==> src/rtl/mips_data_mem_arbiter.sv <==
// Data-memory arbiter between the mips_cpu_harvard data port and a DMA/loader
// port. The CPU owns memory outside bursts; during a burst the CPU is stalled
// through its clk_enable, and a bounded DMA run length guarantees a yield
// cycle to a waiting CPU load/store.
module mips_data_mem_arbiter #(
  parameter int unsigned MAX_DMA_RUN = 4
) (
  input  logic        clk,
  input  logic        reset,
  input  logic        cpu_read,
  input  logic        cpu_write,
  input  logic [31:0] cpu_address,
  input  logic [31:0] cpu_writedata,
  output logic [31:0] cpu_readdata,
  output logic        cpu_clk_enable,
  input  logic        dma_req,
  input  logic        dma_write,
  input  logic [31:0] dma_address,
  input  logic [7:0]  dma_len,
  input  logic [31:0] dma_writedata,
  output logic [31:0] dma_readdata,
  output logic        dma_beat,
  output logic        dma_busy,
  output logic        dma_done,
  output logic [31:0] mem_address,
  output logic [31:0] mem_writedata,
  output logic        mem_read,
  output logic        mem_write,
  input  logic [31:0] mem_readdata
);

  typedef enum logic [1:0] {
    ST_IDLE  = 2'd0,
    ST_DMA   = 2'd1,
    ST_YIELD = 2'd2
  } state_t;

  localparam logic [7:0] LP_MAX_RUN = 8'(MAX_DMA_RUN);

  state_t      r_state;
  logic [31:0] r_cur_addr;
  logic [7:0]  r_beats_left;
  logic [7:0]  r_run_cnt;
  logic        r_dir;
  logic        r_dma_done;

  state_t      w_state_nxt;
  logic [31:0] w_cur_addr_nxt;
  logic [7:0]  w_beats_left_nxt;
  logic [7:0]  w_run_cnt_nxt;
  logic        w_dir_nxt;
  logic        w_dma_done_nxt;

  logic        w_cpu_req;
  logic        w_run_hit;
  logic [7:0]  w_run_inc;
  state_t      w_out_state;

  assign w_cpu_req = cpu_read | cpu_write;
  // Run limit reached once this beat would make the run MAX_DMA_RUN long;
  // run_cnt saturates at the limit so a late CPU request still yields.
  assign w_run_hit = (r_run_cnt >= (LP_MAX_RUN - 8'd1));
  assign w_run_inc = (r_run_cnt >= LP_MAX_RUN) ? LP_MAX_RUN : (r_run_cnt + 8'd1);

  // While reset is held the outputs behave as IDLE, so a beat that was in
  // flight when reset arrived is never committed to memory.
  assign w_out_state = reset ? r_state : ST_IDLE;

  // Next-state and burst bookkeeping.
  always_comb begin
    w_state_nxt      = r_state;
    w_cur_addr_nxt   = r_cur_addr;
    w_beats_left_nxt = r_beats_left;
    w_run_cnt_nxt    = r_run_cnt;
    w_dir_nxt        = r_dir;
    w_dma_done_nxt   = 1'b0;
    case (r_state)
      ST_IDLE: begin
        if (dma_req) begin
          if (dma_len != 8'd0) begin
            w_cur_addr_nxt   = dma_address;
            w_beats_left_nxt = dma_len;
            w_dir_nxt        = dma_write;
            w_run_cnt_nxt    = 8'd0;
            w_state_nxt      = ST_DMA;
          end else begin
            w_dma_done_nxt   = 1'b1;
          end
        end else begin
          w_state_nxt = ST_IDLE;
        end
      end
      ST_DMA: begin
        w_cur_addr_nxt   = r_cur_addr + 32'd4;
        w_beats_left_nxt = r_beats_left - 8'd1;
        w_run_cnt_nxt    = w_run_inc;
        if (r_beats_left == 8'd1) begin
          w_state_nxt    = ST_IDLE;
          w_dma_done_nxt = 1'b1;
        end else if (w_run_hit && w_cpu_req) begin
          w_state_nxt    = ST_YIELD;
        end else begin
          w_state_nxt    = ST_DMA;
        end
      end
      ST_YIELD: begin
        w_run_cnt_nxt = 8'd0;
        w_state_nxt   = ST_DMA;
      end
      default: begin
        w_state_nxt = ST_IDLE;
      end
    endcase
  end

  // State and burst registers with synchronous active-low reset.
  always_ff @(posedge clk) begin
    if (!reset) begin
      r_state      <= ST_IDLE;
      r_cur_addr   <= 32'd0;
      r_beats_left <= 8'd0;
      r_run_cnt    <= 8'd0;
      r_dir        <= 1'b0;
      r_dma_done   <= 1'b0;
    end else begin
      r_state      <= w_state_nxt;
      r_cur_addr   <= w_cur_addr_nxt;
      r_beats_left <= w_beats_left_nxt;
      r_run_cnt    <= w_run_cnt_nxt;
      r_dir        <= w_dir_nxt;
      r_dma_done   <= w_dma_done_nxt;
    end
  end

  // Memory mux and CPU stall decode; only one side ever drives the strobes.
  always_comb begin
    mem_address    = cpu_address;
    mem_writedata  = cpu_writedata;
    mem_read       = cpu_read;
    mem_write      = cpu_write;
    cpu_clk_enable = 1'b1;
    dma_beat       = 1'b0;
    dma_busy       = 1'b0;
    case (w_out_state)
      ST_IDLE: begin
        dma_busy = 1'b0;
      end
      ST_DMA: begin
        mem_address    = r_cur_addr;
        mem_writedata  = dma_writedata;
        mem_read       = ~r_dir;
        mem_write      = r_dir;
        cpu_clk_enable = ~w_cpu_req;
        dma_beat       = 1'b1;
        dma_busy       = 1'b1;
      end
      ST_YIELD: begin
        dma_busy = 1'b1;
      end
      default: begin
        dma_busy = 1'b0;
      end
    endcase
  end

  assign cpu_readdata = mem_readdata;
  assign dma_readdata = mem_readdata;
  assign dma_done     = r_dma_done;

endmodule

==> config.mk <==
export PLATFORM = asap7
export DESIGN_NAME = mips_data_mem_arbiter
export DESIGN_NICKNAME = d
export VERILOG_FILES = /design/src/rtl/mips_data_mem_arbiter.sv
export SDC_FILE = /design/constraint.sdc
export NUM_CORES = 1
export LEC_CHECK = 0
export BUFFER_PORTS_ARGS = -buffer_cell BUFx2_ASAP7_75t_R
export CAP_MARGIN = 30
export CORE_MARGIN = 1
export CORE_UTILIZATION = 41
export CORNER = WC
export DETAILED_ROUTE_END_ITERATION = 8
export PLACE_DENSITY = 0.84
export SLEW_MARGIN = 15
export SYNTH_ARGS = -nofsm -noshare
export SYNTH_HDL_FRONTEND = slang
export SYNTH_SLANG_ARGS = --single-unit
==> constraint.sdc <==
# times in ps, capacitances in fF
create_clock -name clk -period 500 [get_ports clk]
set_clock_uncertainty 20 [all_clocks]
set_input_delay 100 -clock clk [delete_from_list [all_inputs] [get_ports clk]]
set_output_delay 100 -clock clk [all_outputs]
set_load 0.5 [all_outputs]
### After elaboration in Yosys (flattened, before gate mapping)

Index checks and enable logic that the tools add are counted.

* input port bits: 174
* register bits after elaboration: 52
* bits in latches: 0
* bits in writable memories: 0
* memories kept: 0
* memory bits (read-only): 0
* logic and storage cells: 58

* divide/modulo/power cells: 0
* multiply operators: 0
* add/sub/neg operators: 3
* eq/ne operators: 8
* shifts and indexed selects: 0
* magnitude comparators: 2
* mux-type cells: 27
* bitwise operators: 3
* reduce and logical (&&, ||, !) cells: 9

Operators with widths (count)
* 2-to-1 mux 32 bit: 4
* case mux 32 bit (2 select lines): 1
* 2-to-1 mux 8 bit: 5
* adder 32 x 3 -> 32 bit, second input constant: 1
* case mux 8 bit (3 select lines): 1
* case mux 8 bit (2 select lines): 1
* 2-to-1 mux 2 bit: 5
* AND reduction 3 bit: 3
* adder 8 x 1 -> 8 bit, second input constant: 1
* == test 8 x 1 -> 1 bit, second input constant: 1
* >= comparator 8 x 2 -> 1 bit, second input constant: 1
* >= comparator 8 x 3 -> 1 bit, second input constant: 1
* 2-to-1 mux 1 bit: 8
* nonzero test 8 bit: 1
* subtractor 8 x 1 -> 8 bit, second input constant: 1
* case mux 2 bit (3 select lines): 1
* == test 2 x 1 -> 1 bit, second input constant: 2
* == test 2 bit, second input constant: 2
* != test 2 bit, second input constant: 2
* != test 3 bit, second input constant: 1
* nonzero test 3 bit: 1
* zero test 2 bit: 1
* inverter 1 bit: 2
* case mux 1 bit (2 select lines): 1
* other kinds (4): 4

### Depth between registers and ports, before layout

Gate-level depths: netlist (run 1).

* depth in word-level cells: 5
* gate-level depth with buffers: 8
* depth with buffers taken out: 5

### Worst setup path after synthesis (run 1)

OpenSTA, ideal clock, no wires.

* kind: register to output
* from: register r_state[1]
* to: output port mem_address[10]
* setup slack: -1.2 ps
* data required time: 380.0 ps
* stages on the path, launching flop included: 8
* arrival time: 381.2 ps
* path buffers: 2
* path through: DFFHQNx1 -> INVx1 -> OR3x1 -> INVx1 -> BUFx2 -> BUFx2 -> AND2x2 -> AO21x1

* cells in the longest elaborated chain, start to end: 3

RTL lines
* from (decl): line 40 `state_t r_state;`
* from (signal assigned): line 126 `r_state <= w_state_nxt;`
* 2-to-1 mux 2 bit: line 67 `assign w_out_state = reset ? r_state : ST_IDLE;`
* == test 2 x 1 -> 1 bit: line 144 `case (w_out_state)`
* 2-to-1 mux 32 bit: line 144
* to (decl): line 25 `output logic [31:0] mem_address,`

Every way passes these cells.

### Final worst setup path (run 1)

* from: register r_state[1]
* to: output port mem_writedata[9]

* cells in the longest elaborated chain, start to end: 3

RTL lines
* 2-to-1 mux 2 bit: line 67
* == test 2 x 1 -> 1 bit: line 144
* 2-to-1 mux 32 bit: line 144
* to (decl): line 26 `output logic [31:0] mem_writedata,`

Every way passes these cells.

==> results of run 1 <==
## cell type report
type | instances | area, um^2 | area share [%]
Clock buffer | 6 | 0.9477 | 1.253
Clock inverter | 2 | 0.3937 | 0.5204
Inverter | 37 | 1.691 | 2.236
Multi-Input combinational cell | 359 | 35.63 | 47.11
Sequential cell | 47 | 13.71 | 18.12
Tap cell | 88 | 2.566 | 3.392
Timing Repair Buffer | 260 | 20.70 | 27.37
## through the flow
step / hold WS (ps) / worst slack [ps]
2_1_floorplan: 79.58 / 10.68
6_report: 19.84 / -49.32
3_3_place_gp: 85.59 / 7.983
3_5_place_dp: 85.67 / 5.243
4_1_cts: 19.40 / -35.17
5_1_grt: 17.01 / -53.01
## Yosys cell counts (all sizes together)
cell type	instances	share of area, %
NAND2	19	2.8
AND4	6	1.0
AO32	22	4.3
AOI21	5	0.98
AO22	5	1.1
OA21	21	3.6
OR4	20	3.4
AO33	3	0.73
OR5	6	1.2
NAND3	1	0.27
OAI21	15	2.9
AOI211	1	0.29
DFFHQN	47	23
NOR2	27	4.0
AO21	81	12
BUF	121	15
AND2	58	8.5
OR3	16	2.3
AO221	5	1.2
XNOR2	4	1.1
OAI22	1	0.24
INV	37	2.7
AO222	1	0.29
OA211	15	2.9
OR2	8	1.2
AO211	1	0.39
AND3	18	2.6
## routing by layer
metal	part of all wire (%)	vias up	global-route usage [%]
M7	0	-	0
M5	6.7	28	3.928
M6	0.22	0	0.3608
M4	17	171	4.249
M2	32	2836	20.61
M3	45	496	19.79
M1	-	2195	-
## what timing repair did
action | 4_1_cts | 5_1_grt
endpoints found under the hold margin | 0 | 0
gates resized for setup | 12 | 21
setup buffers | 3 | 5
pin swaps | 0 | 1
endpoints found under the setup margin | 68 | 70
cloned | 1 | 4
## worst max-delay path: cells and delay by family (launching register included)
kind	cells	cell delay, ps
AOI/OAI and AO/OA	1	27
buffers and inverters	4	114
DFF	1	93
and+or+nand+nor	2	105
## kinds of logic (layout without fill, tap and decap cells)
family	after synthesis	after routing	share of synthesized area (%)
AOI/OAI and AO/OA	176	176	30.89
xor gates and xnor gates	4	4	1.073
buffers and inverters	158	305	17.86
DFF	47	47	22.93
and+or+nand+nor	179	179	27.25
## worst paths after layout
check	start	endpoint	slack (ps)
hold / removal	dma_address[10]	r_cur_addr[10]	20
hold reg to reg	r_beats_left[5]	r_beats_left[5]	86
setup / recovery	r_state[1]	mem_writedata[9]	-49
setup reg to reg	r_cur_addr[6]	r_cur_addr[21]	24
## power by group through the flow
stage | Clock (uW) | Combinational (uW) | Sequential (uW)
after floorplan | 0 | 83.9 | 115
after global placement | 0 | 115 | 115
after detailed placement | 0 | 115 | 114
after CTS | 63.4 | 118 | 111
after global routing | 65.9 | 130 | 112
final | 63.3 | 125 | 111
## registers in the layout (all words and copies together), names as in the netlist
signal	cells
dma_done	1
r_beats_left	8
r_cur_addr	32
r_dir	1
r_run_cnt	3
r_state	2
==> summary.txt, run 1 <==
Detailed routing
  – Routed len/inst: 2.269 um
  – M3 wire length: 809 um
  – Residual DRC: 0
  – Routed vias/inst: 7.166
  – Wire length on M4: 302 um
  – M2 WL: 575 um
  – Initial DRC count: 182
  – DRT antenna net count: 0
  – Drt first pass iters: 4
  – Routed wire length: 1.813 mm
  – Vias post-DR: 5726

STA
  – Setup tns final: -2500 ps
  – Worst slew pin tran: 170.5 ps
  – Worst setup margin: -49.32 ps
  – RSZ-0062 raised after global routing: yes
  – Fmax: 1820 MHz
  – Slew Viols, Final: 0
  – Tcrit/Tclk final: 109.9%
  – Tmin final: 549.3 ps
  – Final setup vio count: 67
  – Relative slew slack: 46.72%
  – Fin. Hold Viols: 0

Floorplan
  – IO Count: 308
  – CORE AREA: 143.1 um^2
  – DIE HEIGHT: 14.07 um
  – Num rows: 44
  – Die width: 14.07 um
  – Initial core utilization: 41.78%
  – Area of the die: 198.0 um^2

Worst setup path
  – Worst-case reg-to-reg path depth: 5
  – Critical Path Start Type: register
  – Setup crit end kind: output pin
  – CP max-delay cell: DFFHQNx1
  – CP peak stage delay: 93 ps
  – Critical Path RT: 380 ps
  – Worst EP arrival: 429 ps
  – CP max FO: 16
  – Critical path class: reg2out
  – Crit path cell chain: INVx2 > OR3x2 > INVx4 > BUFx6f > AND2x2 > AO21x1 > BUFx2

CTS
  – CTS max path bufs: 2
  – H-tree lvl count: 2
  – CTS tree: done
  – # clock sinks: 47
  – Insertion delay to the later sink of the worst-skew pair: 86 ps
  – CTS Hold Bufs: 0
  – Clock Root Buffer: BUFx4
  – Clk slew on worst S/H paths: 45 ps
  – CTS buffer count: 5

Synth
  – Syn Inst Count: 564
  – Post-synth net total: 738
  – Synth Register Bits: 47
  – Sequential-to-total area share from yosys stat: 22.93%
  – Library cells used by synthesis: 31
  – Syn Std Cell Area: 59.76 um^2
  – Synthesis Warnings: 1
  – Syn avg cell area: 0.1060 um^2

Power and ir drop
  – Internal power: 204.0 uW
  – Peak supply drop: 1367 uV
  – P per Cell Area: 3954 nW/um^2
  – Switching pwr: 94.14 uW
  – Switching Share: 31.47%
  – Power, Total: 299.1 uW
  – Clock Power Share: 21.2%
  – Comb pwr share: 41.8%
  – Lkg Pwr: 0.9687 uW
  – Seq pwr share: 37.0%

Finish
  – Fill count: 782
  – P&R area growth vs syn: 26.57%
  – Commonest non-fill, non-tap cells in the layout: BUFx2 (238), AO21x1 (81), AND2x2 (55)
  – Most common cell after layout, fill and taps aside: BUFx2
  – Layout Nets: 884
  – Fin util: 52.87%
  – Layout cell share with drive strength beyond 1: 54.29%
  – Non-filler cells, final: 799
  – Final non-filler cell area: 75.64 um^2
  – Ant diodes: 0

Placement
  – # port buffers: 211
  – Dpl hpwl: 1.408 mm
  – Placed insts: 779
  – Routability cong.: 0.5943
  – Cell Area, Placed: 71.73 um^2

Global route
  – First-pass GRT wire length: 2.551 mm
  – Grt ovf: 0
  – Vias in the first global route: 5235
  – Pin count of the biggest net entering global routing: 59
  – Gr usage total: 9.988%

Run
  – Max-cap viol count: 0

Worst hold path
  – Hold Path Class: in2reg
  – Depth of the worst hold-timing path: 2

Outcome
  – Status: finished with violations
  – Failing checks: setup timing
No activity file was read; power rests on OpenSTA's default activity.
==> inputs of run 2 (changes only) <==
--- a/config.mk
+++ b/config.mk
@@ -12,6 +12,8 @@
 export CORNER = WC
 export DETAILED_ROUTE_END_ITERATION = 8
 export PLACE_DENSITY = 0.84
+export RECOVER_POWER = 50
+export SKIP_LAST_GASP = 1
 export SLEW_MARGIN = 15
 export SYNTH_ARGS = -nofsm -noshare
 export SYNTH_HDL_FRONTEND = slang
==> summary.txt, run 2 (synthesis gave the netlist of run 1 again) <==
STA
  – Tmin final: 550.3 ps (+0.9875 ps)
  – Worst setup margin: -50.31 ps (-0.9875 ps)
  – Fin. Hold Viols: 0 (unchanged)
  – Relative slew slack: 46.36% (-0.36 points)
  – Tcrit/Tclk final: 110.1% (+0.20 points)
  – RSZ-0062 raised after global routing: yes
  – Setup tns final: -2578 ps (-78.62 ps)
  – Final setup vio count: 67 (unchanged)
  – Worst slew pin tran: 171.7 ps (+1.155 ps)
  – Slew Viols, Final: 0 (unchanged)
  – Fmax: 1817 MHz (-0.18%)

Power and ir drop
  – Lkg Pwr: 0.9620 uW (-0.69%)
  – Internal power: 203.6 uW (-0.21%)
  – Peak supply drop: 1368 uV (about the same)
  – Clock Power Share: 21.2% (about the same)
  – Switching pwr: 93.90 uW (-0.26%)
  – Seq pwr share: 37.1% (about the same)
  – Comb pwr share: 41.7% (about the same)
  – P per Cell Area: 3955 nW/um^2 (about the same)
  – Switching Share: 31.46% (about the same)

Worst setup path
  – Setup crit end kind: output pin
  – Buf/Inv on CP: 4 (unchanged)
  – Delay-heaviest family, CP: buffers and inverters
  – Worst-case reg-to-reg path depth: 5 (unchanged)
  – Critical Path End: mem_writedata[9]
  – RR Startpoint: r_cur_addr[6]
  – Critical path class: reg2out
  – Critical Path RT: 380 ps (about the same)
  – Critical Path Start: r_state[1]
  – CP Depth: 7 (unchanged)
  – CP max FO: 16 (unchanged)
  – Critical Path Start Type: register
  – CP max-delay cell: DFFHQNx1
  – Reg2reg end: r_cur_addr[21]
  – Crit path cell chain: INVx2 > OR3x2 > INVx4 > BUFx6f > AND2x2 > AO21x1 > BUFx2
  – Worst EP arrival: 430 ps (about the same)
  – CP peak stage delay: 93 ps (about the same)
  – Worst R2R Setup Slack: 24 ps (about the same)

Outcome
  – Status: finished with violations
  – Failing checks: setup timing

Detailed routing
  – Initial DRC count: 171 (-6.0%)
  – DRT antenna net count: 0 (unchanged)
  – Routed wire length: 1.805 mm (-0.44%)
  – Vias post-DR: 5806 (+1.4%)
  – Routed vias/inst: 7.267 (+1.4%)
  – Routed len/inst: 2.259 um (-0.44%)
  – Drt first pass iters: 4 (unchanged)
  – Residual DRC: 0 (unchanged)

Floorplan
  – Num rows: 44 (unchanged)
  – Area of the die: 198.0 um^2 (unchanged)
  – Die width: 14.07 um (unchanged)
  – IO Count: 308 (unchanged)
  – CORE AREA: 143.1 um^2 (unchanged)
  – Initial core utilization: 41.78% (unchanged)
  – DIE HEIGHT: 14.07 um (unchanged)

Finish
  – Max FFs per register: 32 (unchanged)
  – P&R area growth vs syn: 26.25%
  – Largest regs: r_cur_addr x32, r_beats_left x8, r_run_cnt x3
  – Fill count: 779 (-0.38%)
  – Final non-filler cell area: 75.45 um^2 (-0.25%)
  – Biggest register: r_cur_addr
  – Layout cell share with drive strength beyond 1: 54.29% (unchanged)
  – Layout Nets: 884 (unchanged)
  – Ant diodes: 0 (unchanged)
  – Commonest non-fill, non-tap cells in the layout: BUFx2 (241), AO21x1 (81), AND2x2 (57)
  – Most common cell after layout, fill and taps aside: BUFx2

CTS
  – # clock sinks: 47 (unchanged)
  – CTS max path bufs: 2 (unchanged)
  – Insertion delay to the later sink of the worst-skew pair: 86 ps (about the same)
  – CTS tree: done
  – Clock Root Buffer: BUFx4
  – H-tree lvl count: 2 (unchanged)
  – CTS Hold Bufs: 0 (unchanged)
  – CTS buffer count: 5 (unchanged)
  – Clk slew on worst S/H paths: 45 ps (about the same)

Worst hold path
  – Hold_sp: dma_address[10]
  – Depth of the worst hold-timing path: 2 (unchanged)
  – Hold Path Class: in2reg

Placement
  – Dpl hpwl: 1.408 mm (unchanged)
  – Routability cong.: 0.5943 (unchanged)
  – # port buffers: 211 (unchanged)
  – Cell Area, Placed: 71.73 um^2 (unchanged)

Global route
  – Gr usage total: 9.988% (unchanged)
  – Grt ovf: 0 (unchanged)
  – First-pass GRT wire length: 2.551 mm (unchanged)
  – Pin count of the biggest net entering global routing: 59 (unchanged)
  – Vias in the first global route: 5235 (unchanged)

Run
  – Max-cap viol count: 0 (unchanged)
run 2: worst reg2reg max path, stage delays in order (launching register included):
cell	delay, ps
DFFHQNx1	108
OR5x1	99
OR3x1	74
OR3x1	65
AO33x2	64
AO221x1	48
run 2: worst min-delay path by stage:
stage,endpoint
after floorplan,r_cur_addr[25]
after global placement,r_beats_left[5]
after detailed placement,r_beats_left[5]
after CTS,r_cur_addr[10]
after global routing,r_cur_addr[10]
final,r_cur_addr[10]
run 2: routing by layer:
layer / GRT usage (%) / vias up / wire, um
M1: - / 2195 / -
M2: 20.61 / 2878 / 568
M3: 19.79 / 526 / 803
M4: 4.249 / 179 / 305
M5: 3.928 / 28 / 124
M6: 0.3608 / 0 / 4
M7: 0 / - / 0
run 2: final cells by class:
class | count | area [um^2] | share of cell area [%]
clock buffer | 6 | 0.9477 | 1.256
clock inverter | 2 | 0.3937 | 0.5217
inverter | 37 | 1.691 | 2.242
multi-input combinational | 359 | 35.52 | 47.07
sequential | 47 | 13.71 | 18.16
tap | 88 | 2.566 | 3.401
timing repair buffer | 260 | 20.63 | 27.34
run 2: metrics by stage:
step | hold slack [ps] | power, uW | utilization, % | cells | setup slack (ps)
floorplan | 79.58 | 198.6 | - | 564 | 10.68
global placement | 85.59 | 229.2 | 50.14 | 779 | 7.983
detailed placement | 85.67 | 229.9 | 50.14 | 779 | 5.243
CTS | 19.40 | 291.9 | 51.46 | 790 | -35.17
global route | 17.01 | 307.2 | 52.74 | 799 | -53.01
finish | 20.08 | 298.4 | 52.74 | 799 | -50.31
run 2: power by group through the flow:
stage / Clock, uW / Sequential, uW / Combinational, uW
floorplan: 0 / 115 / 83.9
global placement: 0 / 115 / 115
detailed placement: 0 / 114 / 115
CTS: 63.4 / 111 / 118
global route: 65.9 / 112 / 130
finish: 63.2 / 111 / 124
run 2: timing repair:
item / 4_1_cts / 5_1_grt
pin swaps: 0 / 0
hold endpoints to repair: 0 / 0
setup endpoints to repair: 68 / 70
setup buffers: 3 / 5
gates resized for setup: 12 / 15
gates cloned: 1 / 4
==> inputs of run 3 (changes only) <==
==> constraint.sdc (replaced) <==
# times in ps, capacitances in fF
create_clock -name clk -period 470 [get_ports clk]
set_clock_uncertainty 20 [all_clocks]
set_input_delay 94 -clock clk [delete_from_list [all_inputs] [get_ports clk]]
set_output_delay 94 -clock clk [all_outputs]
set_load 0.5 [all_outputs]
==> summary.txt, run 3 (synthesis gave the netlist of run 1 again) <==
Detailed routing
  – M3 wire length: 796 um (-0.87%)
  – M2 WL: 567 um (-0.18%)
  – Wire length on M4: 304 um (-0.33%)
  – Routed wire length: 1.793 mm (-0.66%)
  – Routed vias/inst: 7.227 (-0.55%)
  – Residual DRC: 0 (unchanged)
  – DRT antenna net count: 0 (unchanged)
  – Routed len/inst: 2.173 um (-3.8%)
  – Drt first pass iters: 4 (unchanged)
  – Vias post-DR: 5962 (+2.7%)
  – Initial DRC count: 158 (-7.6%)

STA
  – Worst slew pin tran: 150.4 ps (-21.29 ps)
  – Tmin final: 533.6 ps
  – Tcrit/Tclk final: 113.5%
  – Slew Viols, Final: 0 (unchanged)
  – Fin. Hold Viols: 0 (unchanged)
  – Fmax: 1874 MHz
  – Worst setup margin: -63.57 ps (-13.26 ps)
  – Setup tns final: -4018 ps (-1439 ps)
  – Relative slew slack: 53.01% (+6.7 points)
  – Final setup vio count: 92 (+37%)
  – RSZ-0062 raised after global routing: yes

Floorplan
  – IO Count: 308 (unchanged)
  – Num rows: 44 (unchanged)
  – Initial core utilization: 41.78% (unchanged)
  – CORE AREA: 143.1 um^2 (unchanged)
  – Die width: 14.07 um (unchanged)
  – DIE HEIGHT: 14.07 um (unchanged)
  – Area of the die: 198.0 um^2 (unchanged)

Placement
  – Placed insts: 805 (+3.3%)
  – Cell Area, Placed: 74.10 um^2 (+3.3%)
  – Routability cong.: 0.5934 (-0.15%)
  – Placement Setup Slack: -6.404 ps (-11.65 ps)
  – Dpl hpwl: 1.446 mm (+2.7%)
  – # port buffers: 211 (unchanged)

Global route
  – First-pass GRT wire length: 2.585 mm (+1.3%)
  – Pin count of the biggest net entering global routing: 44 (-25%)
  – Gr usage total: 10.12% (+0.14 points)
  – Grt ovf: 0 (unchanged)
  – Vias in the first global route: 5394 (+3.0%)

Finish
  – Commonest non-fill, non-tap cells in the layout: BUFx2 (257), AO21x1 (81), AND2x2 (48)
  – Layout cell share with drive strength beyond 1: 56.04% (+1.7 points)
  – Ant diodes: 0 (unchanged)
  – Most common cell after layout, fill and taps aside: BUFx2
  – Non-filler cells, final: 825 (+3.3%)
  – Max FFs per register: 32 (unchanged)
  – Biggest register: r_cur_addr
  – Fill count: 744 (-4.5%)
  – Reg area: 13.71 um^2 (unchanged)
  – Multi-input logic area: 36.22 um^2 (+2.0%)
  – P&R area growth vs syn: 30.42%
  – Final non-filler cell area: 77.94 um^2 (+3.3%)
  – Largest regs: r_cur_addr x32, r_beats_left x8, r_run_cnt x3
  – Layout Nets: 910 (+2.9%)

Worst setup path
  – CP max FO: 20 (+4)
  – Critical Path Start Type: register
  – Critical Path Start: r_state[1]
  – Critical path class: reg2out
  – Reg2reg end: r_cur_addr[27]
  – RR Startpoint: r_state[1]
  – Worst EP arrival: 420 ps (-11 ps)
  – Critical Path RT: 356 ps (-24 ps)
  – Worst R2R Setup Slack: -20 ps (-43 ps)
  – Setup crit end kind: output pin
  – Worst-case reg-to-reg path depth: 9 (+4)

Worst hold path
  – Endpoint, Worst Hold: r_cur_addr[10]
  – Hold Path Class: in2reg
  – Depth of the worst hold-timing path: 2 (unchanged)
  – Hold_sp: dma_address[10]

CTS
  – CTS max path bufs: 2 (unchanged)
  – # clock sinks: 47 (unchanged)
  – CTS tree: done
  – CTS Hold Bufs: 0 (unchanged)
  – Insertion delay to the later sink of the worst-skew pair: 84 ps (about the same)
  – CTS buffer count: 5 (unchanged)
  – Clk slew on worst S/H paths: 42 ps (-3 ps)
  – H-tree lvl count: 2 (unchanged)
  – Clock Root Buffer: BUFx4

Power and ir drop
  – Peak supply drop: 1643 uV (+20%)
  – P per Cell Area: 4187 nW/um^2 (+5.9%)
  – Lkg Pwr: 1.020 uW (+6.0%)

Outcome
  – Status: finished with violations
  – Failing checks: setup timing

Run
  – Max-cap viol count: 0 (unchanged)
-- run 3: worst max path at each step --
stage	endpoint	cells past startpoint
2_1_floorplan	r_cur_addr[28]	6
3_3_place_gp	mem_write	8
3_5_place_dp	mem_address[5]	8
4_1_cts	mem_address[5]	7
5_1_grt	mem_address[6]	7
6_report	mem_address[5]	7
-- run 3: layer usage --
layer / share of wire [%] / GRT usage, % / vias up
M1: - / - / 2247
M2: 32 / 20.48 / 3023
M3: 44 / 20.12 / 491
M4: 17 / 4.816 / 172
M5: 6.6 / 3.780 / 29
M6: 0.33 / 0.4920 / 0
M7: 0 / 0 / -
-- run 3: cell type report --
type,count,area share [%]
multi-input combinational,359,46.46
tap,88,3.292
sequential,47,17.58
inverter,37,2.132
timing repair buffer,286,28.96
clock buffer,8,1.571
-- run 3: timing repair --
item / in CTS / in global routing
endpoints found under the setup margin: 71 / 77
pin swaps: 1 / 8
setup buffers: 6 / 6
resized for setup: 16 / 24
gates cloned: 0 / 1
-- run 3: per-stage QoR --
step	util [%]	hold slack [ps]	total power (uW)
2_1_floorplan	-	79.58	211.4
3_3_place_gp	51.79	83.43	249.9
3_5_place_dp	51.79	83.89	250.7
4_1_cts	53.44	17.02	322.4
5_1_grt	54.48	13.74	335.1
6_report	54.48	17.15	326.4
-- run 3: report_power, final --
part	internal, uW	leakage, uW	switching [uW]
clock network	40.3	0.0233	30.9
logic	79.2	0.868	57.9
registers	107	0.129	9.63
total	227	1.02	98.4
-- run 3: critical path, stage by stage (launching register included) --
cell and delay, ps:
DFFHQNx1 95, INVx2 18, OR3x1 63, BUFx6f 45, BUFx12f 38, NOR2x1 17
AO21x1 26, BUFx2 26
